File: src/rtl/conv_window_gen_pkg.sv
// Shared constants and helpers for the 5x5 convolution window datapath.
// The MAC datapath uses the same window element indexing.
package conv_pkg;
   localparam int DATA_W    = 32;
   localparam int KERNEL    = 5;
   localparam int WIN_ELEMS = KERNEL * KERNEL;

   function automatic int win_idx(input int r, input int c);
      return r * KERNEL + c;
   endfunction

   // Counter width that never collapses to zero bits.
   function automatic int cnt_w(input int n);
      return (n > 1) ? $clog2(n) : 1;
   endfunction
endpackage

File: src/rtl/conv_window_gen_if.sv
// Pixel-in / window-out handshake bundle of the window generator.
interface conv_window_gen_if #(
   parameter int DATA_W = conv_pkg::DATA_W,
   parameter int ROW_W  = 1,
   parameter int COL_W  = 1
);
   logic                                    pix_valid;
   logic [DATA_W-1:0]                       pix_data;
   logic                                    pix_ready;
   logic                                    win_valid;
   logic [conv_pkg::WIN_ELEMS*DATA_W-1:0]   win_data;
   logic                                    win_ready;
   logic [ROW_W-1:0]                        win_row;
   logic [COL_W-1:0]                        win_col;
   logic                                    frame_done;

   modport slave (
      input  pix_valid, pix_data, win_ready,
      output pix_ready, win_valid, win_data, win_row, win_col, frame_done
   );

   modport master (
      output pix_valid, pix_data, win_ready,
      input  pix_ready, win_valid, win_data, win_row, win_col, frame_done
   );
endinterface

File: src/rtl/conv_window_gen_line_buffer.sv
// One image row of delay: the word at a column address is read out before
// the incoming word of the next row overwrites it.
module conv_line_buffer #(
   parameter int DEPTH  = 28,
   parameter int DATA_W = 32,
   localparam int AW    = $clog2(DEPTH)
) (
   input  logic              clk,
   input  logic              we_i,
   input  logic [AW-1:0]     addr_i,
   input  logic [DATA_W-1:0] din_i,
   output logic [DATA_W-1:0] dout_o
);
   logic [DATA_W-1:0] mem_q [DEPTH];

   assign dout_o = mem_q[addr_i];

   always_ff @(posedge clk) begin
      if (we_i) mem_q[addr_i] <= din_i;
   end
endmodule

File: src/rtl/conv_window_gen.sv
// Sliding 5x5 window generator over a raster pixel stream, one window per
// accepted pixel once the kernel fits inside the current row.
module conv_window_gen #(
   parameter int IMG_W  = 28,
   parameter int IMG_H  = 28,
   parameter int DATA_W = conv_pkg::DATA_W
) (
   input  logic             clk,
   input  logic             rst_n,
   conv_window_gen_if.slave bus
);
   import conv_pkg::*;

   localparam int IN_CW  = cnt_w(IMG_W);
   localparam int IN_RW  = cnt_w(IMG_H);
   localparam int OUT_CW = cnt_w(IMG_W - 4);
   localparam int OUT_RW = cnt_w(IMG_H - 4);
   localparam int LB_N   = KERNEL - 1;

   logic [IN_CW-1:0]  in_col_q, in_col_d;
   logic [IN_RW-1:0]  in_row_q, in_row_d;
   logic [OUT_CW-1:0] win_col_q, win_col_d;
   logic [OUT_RW-1:0] win_row_q, win_row_d;
   logic              win_valid_q, win_valid_d;
   logic              frame_done_q, frame_done_d;
   logic              pix_xfer, win_xfer, produce, last_col, last_row;

   logic [DATA_W-1:0] win_q   [KERNEL][KERNEL];
   logic [DATA_W-1:0] lb_din  [LB_N];
   logic [DATA_W-1:0] lb_dout [LB_N];
   logic [DATA_W-1:0] col_new [KERNEL];

   assign bus.pix_ready = !win_valid_q || bus.win_ready;
   assign pix_xfer      = bus.pix_valid && bus.pix_ready;
   assign win_xfer      = win_valid_q && bus.win_ready;

   // Line buffers are chained: buffer i delays by i+1 rows.
   always_comb begin
      lb_din[0] = bus.pix_data;
      for (int i = 1; i < LB_N; i++) lb_din[i] = lb_dout[i-1];
      col_new[KERNEL-1] = bus.pix_data;
      for (int r = 0; r < LB_N; r++) col_new[r] = lb_dout[LB_N-1-r];
   end

   for (genvar i = 0; i < LB_N; i++) begin : g_lb
      conv_line_buffer #(.DEPTH(IMG_W), .DATA_W(DATA_W)) u_lb (
         .clk    (clk),
         .we_i   (pix_xfer),
         .addr_i (in_col_q),
         .din_i  (lb_din[i]),
         .dout_o (lb_dout[i])
      );
   end

   always_comb begin
      produce      = (in_row_q >= IN_RW'(KERNEL-1)) && (in_col_q >= IN_CW'(KERNEL-1));
      last_col     = in_col_q == IN_CW'(IMG_W-1);
      last_row     = in_row_q == IN_RW'(IMG_H-1);
      in_col_d     = in_col_q;
      in_row_d     = in_row_q;
      win_valid_d  = win_valid_q;
      frame_done_d = frame_done_q;
      win_row_d    = win_row_q;
      win_col_d    = win_col_q;
      if (pix_xfer) begin
         in_col_d     = last_col ? '0 : in_col_q + 1'b1;
         if (last_col) in_row_d = last_row ? '0 : in_row_q + 1'b1;
         win_valid_d  = produce;
         frame_done_d = produce && last_col && last_row;
         if (produce) begin
            win_row_d = OUT_RW'(in_row_q - IN_RW'(KERNEL-1));
            win_col_d = OUT_CW'(in_col_q - IN_CW'(KERNEL-1));
         end
      end else if (win_xfer) begin
         win_valid_d  = 1'b0;
         frame_done_d = 1'b0;
      end
   end

   always_ff @(posedge clk) begin
      if (!rst_n) begin
         in_col_q     <= '0;
         in_row_q     <= '0;
         win_col_q    <= '0;
         win_row_q    <= '0;
         win_valid_q  <= 1'b0;
         frame_done_q <= 1'b0;
         for (int r = 0; r < KERNEL; r++)
            for (int c = 0; c < KERNEL; c++) win_q[r][c] <= '0;
      end else begin
         in_col_q     <= in_col_d;
         in_row_q     <= in_row_d;
         win_col_q    <= win_col_d;
         win_row_q    <= win_row_d;
         win_valid_q  <= win_valid_d;
         frame_done_q <= frame_done_d;
         // Window only moves on an accepted pixel, so a stalled window holds.
         if (pix_xfer) begin
            for (int r = 0; r < KERNEL; r++) begin
               for (int c = 0; c < KERNEL-1; c++) win_q[r][c] <= win_q[r][c+1];
               win_q[r][KERNEL-1] <= col_new[r];
            end
         end
      end
   end

   always_comb begin
      bus.win_data = '0;
      for (int r = 0; r < KERNEL; r++)
         for (int c = 0; c < KERNEL; c++)
            bus.win_data[win_idx(r, c)*DATA_W +: DATA_W] = win_q[r][c];
   end

   assign bus.win_valid  = win_valid_q;
   assign bus.win_row    = win_row_q;
   assign bus.win_col    = win_col_q;
   assign bus.frame_done = frame_done_q;
endmodule

File: src/flat_wrapper.sv
// flat-port wrapper written by rule: the top's interface ports become plain ports
module conv_window_gen_flat import conv_pkg::*;
#(
   parameter int IMG_W  = 28,
   parameter int IMG_H  = 28,
   parameter int DATA_W = conv_pkg::DATA_W
)
  (clk, rst_n, bus_pix_valid, bus_pix_data, bus_win_ready, bus_pix_ready, bus_win_valid, bus_win_data, bus_win_row, bus_win_col, bus_frame_done);
  conv_window_gen_if #(.DATA_W(DATA_W), .ROW_W((conv_pkg::cnt_w(IMG_H - 4))), .COL_W((conv_pkg::cnt_w(IMG_W - 4)))) bus_i ();
  input  logic clk;
  input  logic rst_n;
  input wire logic [$bits(bus_i.pix_valid)-1:0] bus_pix_valid;
  input wire logic [$bits(bus_i.pix_data)-1:0] bus_pix_data;
  input wire logic [$bits(bus_i.win_ready)-1:0] bus_win_ready;
  output wire logic [$bits(bus_i.pix_ready)-1:0] bus_pix_ready;
  output wire logic [$bits(bus_i.win_valid)-1:0] bus_win_valid;
  output wire logic [$bits(bus_i.win_data)-1:0] bus_win_data;
  output wire logic [$bits(bus_i.win_row)-1:0] bus_win_row;
  output wire logic [$bits(bus_i.win_col)-1:0] bus_win_col;
  output wire logic [$bits(bus_i.frame_done)-1:0] bus_frame_done;
  assign bus_i.pix_valid = bus_pix_valid;
  assign bus_i.pix_data = bus_pix_data;
  assign bus_i.win_ready = bus_win_ready;
  assign bus_pix_ready = bus_i.pix_ready;
  assign bus_win_valid = bus_i.win_valid;
  assign bus_win_data = bus_i.win_data;
  assign bus_win_row = bus_i.win_row;
  assign bus_win_col = bus_i.win_col;
  assign bus_frame_done = bus_i.frame_done;
  conv_window_gen #(.IMG_W(IMG_W), .IMG_H(IMG_H), .DATA_W(DATA_W)) u_core (.clk(clk), .rst_n(rst_n), .bus(bus_i));
endmodule
File: config.mk
export PLATFORM = ihp-sg13g2
export DESIGN_NAME = conv_window_gen_flat
export DESIGN_NICKNAME = d
export VERILOG_FILES = /design/src/rtl/conv_window_gen_pkg.sv /design/src/rtl/conv_window_gen_if.sv /design/src/rtl/conv_window_gen_line_buffer.sv /design/src/rtl/conv_window_gen.sv /design/src/flat_wrapper.sv
export SDC_FILE = /design/constraint.sdc
export NUM_CORES = 2
export LEC_CHECK = 0
export BUFFER_PORTS_ARGS = -buffer_cell sg13g2_buf_1
export CAP_MARGIN = 20
export CORE_AREA = 18 18 886 889
export CTS_BUF_LIST = sg13g2_buf_4
export CTS_CLUSTER_DIAMETER = 100
export CTS_CLUSTER_SIZE = 5
export DETAILED_ROUTE_END_ITERATION = 8
export DIE_AREA = 0 0 904 907
export GPL_TIMING_DRIVEN = 0
export PLACE_DENSITY_LB_ADDON = 0.25
export SLEW_MARGIN = 20
export SYNTH_ARGS = -nofsm -noshare
export SYNTH_HDL_FRONTEND = slang
export SYNTH_HIERARCHICAL = 1
export SYNTH_MEMORY_MAX_BITS = 65536
export SYNTH_SLANG_ARGS = --single-unit
File: constraint.sdc
create_clock -name clk -period 3.4 [get_ports clk]
set_clock_uncertainty 0.05 [all_clocks]
set_input_delay 0.51 -clock clk [delete_from_list [all_inputs] [get_ports clk]]
set_output_delay 0.51 -clock clk [all_outputs]
set_load 0.1 [all_outputs]
==> impl_metrics.env <==
export IMPL_cts_tree="done"
export IMPL_critPathRequiredTime_ns=4.18
export IMPL_ys_types=41
export IMPL_layout_nets=23000
export IMPL_status="complete, but fails checks"
export IMPL_relSlewSlack_pct=59.4
export IMPL_maxSlewViolCount=0
export IMPL_fanout_violations=6
export IMPL_finalWeightedCongestion=0.548
export IMPL_syn_avg_cell_area_um2=25.0
export IMPL_die_h_um=907
export IMPL_via_count=145000
export IMPL_drt_drc_violations_left=0
export IMPL_core_area_um2=754000
export IMPL_taps=0
export IMPL_grt_pass1_wl_um=1450000
export IMPL_fin_crit_ns=3.29
export IMPL_cellPowerDensity_nw_per_um2=271
export IMPL_syn_inst=15000
export IMPL_grt_overflow=0
export IMPL_clock_latency_ns=1.01
export IMPL_ir_drop_v=0.00923
export IMPL_crit_type="flip-flop to flip-flop"
export IMPL_yosys_warnings=9
export IMPL_seq_area_frac_synth_pct=57.4
export IMPL_cts_buffers_inserted=1080
export IMPL_first_pass_iters=5
export IMPL_cts_htree_levels=7
export IMPL_worstPathMaxFanout=8
export IMPL_place_inst=21600
export IMPL_cts_root_buf="buf_4"
export IMPL_wl_per_cell_um=47.4
export IMPL_vias_per_cell=6.30
export IMPL_clk_path_buf_depth=5
export IMPL_drv_cap=0
export IMPL_num_io_pins=849
export IMPL_n_fill_cell=37100
export IMPL_grt_pass1_vias=147000
export IMPL_start_util_pct=49.8
export IMPL_hold_violations=0
export IMPL_dp_hpwl_um=892000
export IMPL_setup_viol_count_final=0
export IMPL_final_cells=23000
export IMPL_grtUsageTotal_pct=16.5
export IMPL_wirelength_um=1090000
export IMPL_drive_gt1_share_pct=12.2
export IMPL_drt_iter0_markers=11400
export IMPL_io_buffers=846
export IMPL_hold_class="flip-flop to flip-flop"
export IMPL_num_rows=230
export IMPL_die_area_um2=820000
export IMPL_cp_arrival_ns=4.07
export IMPL_finalSetupTns_ns=0
export IMPL_die_w_um=904
export IMPL_finalCritPeriodShare_pct=96.8
export IMPL_antenna_found_initial=41
export IMPL_ys_flop_type="dfrbpq_1"
export IMPL_postRouteAntennaNets=0
export IMPL_ys_ff_latch=4406
export IMPL_cp_start_kind="flip-flop"
export IMPL_cp_end_kind="flip-flop"
export IMPL_tightestPinTransition_ns=1.02
export IMPL_grt_start_max_net_pins=17
export IMPL_syn_to_final_growth_pct=18.3
export IMPL_leakage_uw=22.1
export IMPL_fmax_mhz=304
export IMPL_violations="max-fanout violations"
export IMPL_cts_clk_slew_worst_paths_ns=0.04
export IMPL_cts_sinks=4406
export IMPL_synthesis_area_um2=376000
==> critical path, stage by stage, from the launching register on <==
cell and delay, ns:
dfrbpq_2 0.21, buf_16 0.09, buf_1 0.19, buf_8 0.13
buf_8 0.08, buf_8 0.09, buf_1 0.45, buf_4 0.33
buf_2 0.31, mux4_1 0.33, a22oi_1 0.11, nand4_1 0.54
nand2_1 0.13, a21oi_1 0.08
==> what timing repair did <==
item,in CTS,in global routing
setup buffers,131,32
resized for setup,354,175
hold endpoints to repair,276,9
pin swaps,76,29
hold buffers,71,4
setup endpoints to repair,3717,1243
==> path summary, 6_finish.rpt <==
check                        from                    to  slack [ns]  cells after the start
max            u_core/in_col_q[1]   u_core/win_q[0][19]        0.11                     13
min          u_core/win_q[0][780]  u_core/win_q[0][780]        0.25                      2
max reg2reg    u_core/in_col_q[1]   u_core/win_q[0][19]        0.11                     13
min reg2reg  u_core/win_q[0][780]  u_core/win_q[0][780]        0.25                      2
==> final cells by class <==
type	instances	area, um^2	share of cell area [%]
inverters	11	87.1	0.0196
diodes	35	191	0.0429
tie cells	4406	32000	7.19
multi-input cells	9014	135000	30.4
clock inverters	5	36.3	0.00816
clock buffers	1093	15900	3.57
plain buffers	1561	24700	5.56
repair buffers	2446	20400	4.59
flip-flops and latches	4406	216000	48.6
==> through the flow <==
stage	cell area, um^2	utilization [%]	hold WS, ns	setup WS (ns)	total power, uW
finish	444000	58.9	0.246	0.107	120000
global route	444000	58.9	0.00567	-0.0164	123000
CTS	443000	58.8	0.000727	-0.144	119000
detailed placement	424000	56.2	0.229	-2.75	95100
global placement	414000	54.9	0.233	-0.482	92900
floorplan	408000	-	0.248	1.32	86800
==> synthesized netlist by cell type (4+ instances only) <==
| cell type | n | share of area, % |
|---|---|---|
| nand3b_1 | 7 | 0.024 |
| and4_1 | 80 | 0.31 |
| buf_2 | 212 | 0.51 |
| tiehi | 5 | 0.0097 |
| and2_1 | 52 | 0.13 |
| nor2_2 | 40 | 0.12 |
| nand2_1 | 1829 | 3.5 |
| a22oi_1 | 155 | 0.45 |
| nand3_1 | 386 | 0.93 |
| nor2_1 | 214 | 0.41 |
| nor3_2 | 11 | 0.048 |
| xor2_1 | 4 | 0.015 |
| nor2b_2 | 17 | 0.057 |
| nand2_2 | 21 | 0.061 |
| buf_1 | 514 | 0.99 |
| or3_1 | 4 | 0.014 |
| mux4_1 | 570 | 5.8 |
| nand4_1 | 122 | 0.35 |
| nand2b_2 | 10 | 0.039 |
| nor4_1 | 39 | 0.11 |
| buf_8 | 582 | 3.7 |
| or4_1 | 44 | 0.17 |
| inv_1 | 6 | 0.0087 |
| a21oi_1 | 824 | 2.0 |
| dfrbpq_1 | 4406 | 57 |
| nor2b_1 | 65 | 0.16 |
| nand2b_1 | 127 | 0.31 |
| mux2_1 | 4271 | 21 |
| a221oi_1 | 11 | 0.042 |
| or2_1 | 25 | 0.060 |
| o21ai_1 | 64 | 0.15 |
| buf_16 | 48 | 0.58 |
| nor3_1 | 16 | 0.039 |
| buf_4 | 221 | 0.85 |
==> per-layer routing <==
layer	track usage [%]	up-vias	wire length (um)
Metal1	-	68900	-
Metal4	2.16	307	73000
Metal5	0.500	-	10800
Metal2	35.9	70100	498000
Metal3	28.3	5569	507000
==> cells by family after synthesis <==
group | share of synthesized area [%]
buffers and inverters | 6.61
muxes | 26.4
xor gates and xnor gates | 0.0193
DFF | 57.4
and+or+nand+nor | 6.89
other | 0.00966
AOI/OAI and AO/OA | 2.64
==> flip-flops by register name, indices dropped and copies added, names as in the netlist <==
signal                  count
u_core/in_row_q             5
u_core/bus.win_valid        1
u_core/bus.win_col          5
u_core/g_lb.u_lb/mem_q   3584
u_core/bus.frame_done       1
u_core/bus.win_row          5
u_core/win_q              800
u_core/in_col_q             5
==> cells in the final DEF (no fill, tap or decap), types with 5 or more instances in the layout <==
cell / synthesis / routed
a21oi_1: 824 / 824
a221oi_1: 11 / 11
a22oi_1: 155 / 155
and2_1: 52 / 52
and4_1: 80 / 80
antennanp: 0 / 35
buf_1: 514 / 2382
buf_16: 48 / 52
buf_2: 212 / 543
buf_4: 221 / 1446
buf_8: 582 / 602
dfrbpq_1: 4406 / 4401
dfrbpq_2: 0 / 5
dlygate4sd3_1: 0 / 75
inv_1: 6 / 8
mux2_1: 4271 / 4271
mux4_1: 570 / 570
nand2_1: 1829 / 1826
nand2_2: 21 / 24
nand2b_1: 127 / 127
nand2b_2: 10 / 10
nand3_1: 386 / 386
nand3b_1: 7 / 7
nand4_1: 122 / 122
nor2_1: 214 / 213
nor2_2: 40 / 41
nor2b_1: 65 / 65
nor2b_2: 17 / 17
nor3_1: 16 / 16
nor3_2: 11 / 11
nor4_1: 39 / 22
nor4_2: 3 / 20
o21ai_1: 64 / 64
or2_1: 25 / 25
or4_1: 44 / 27
or4_2: 0 / 17
tiehi: 5 / 4406
==> power by group <==
part           switching, uW  internal, uW
Clock                  13200         11800
Sequential              1410         74700
Combinational          12400          6880
Total                  27000         93400
Power figures use the tool's default switching activity.
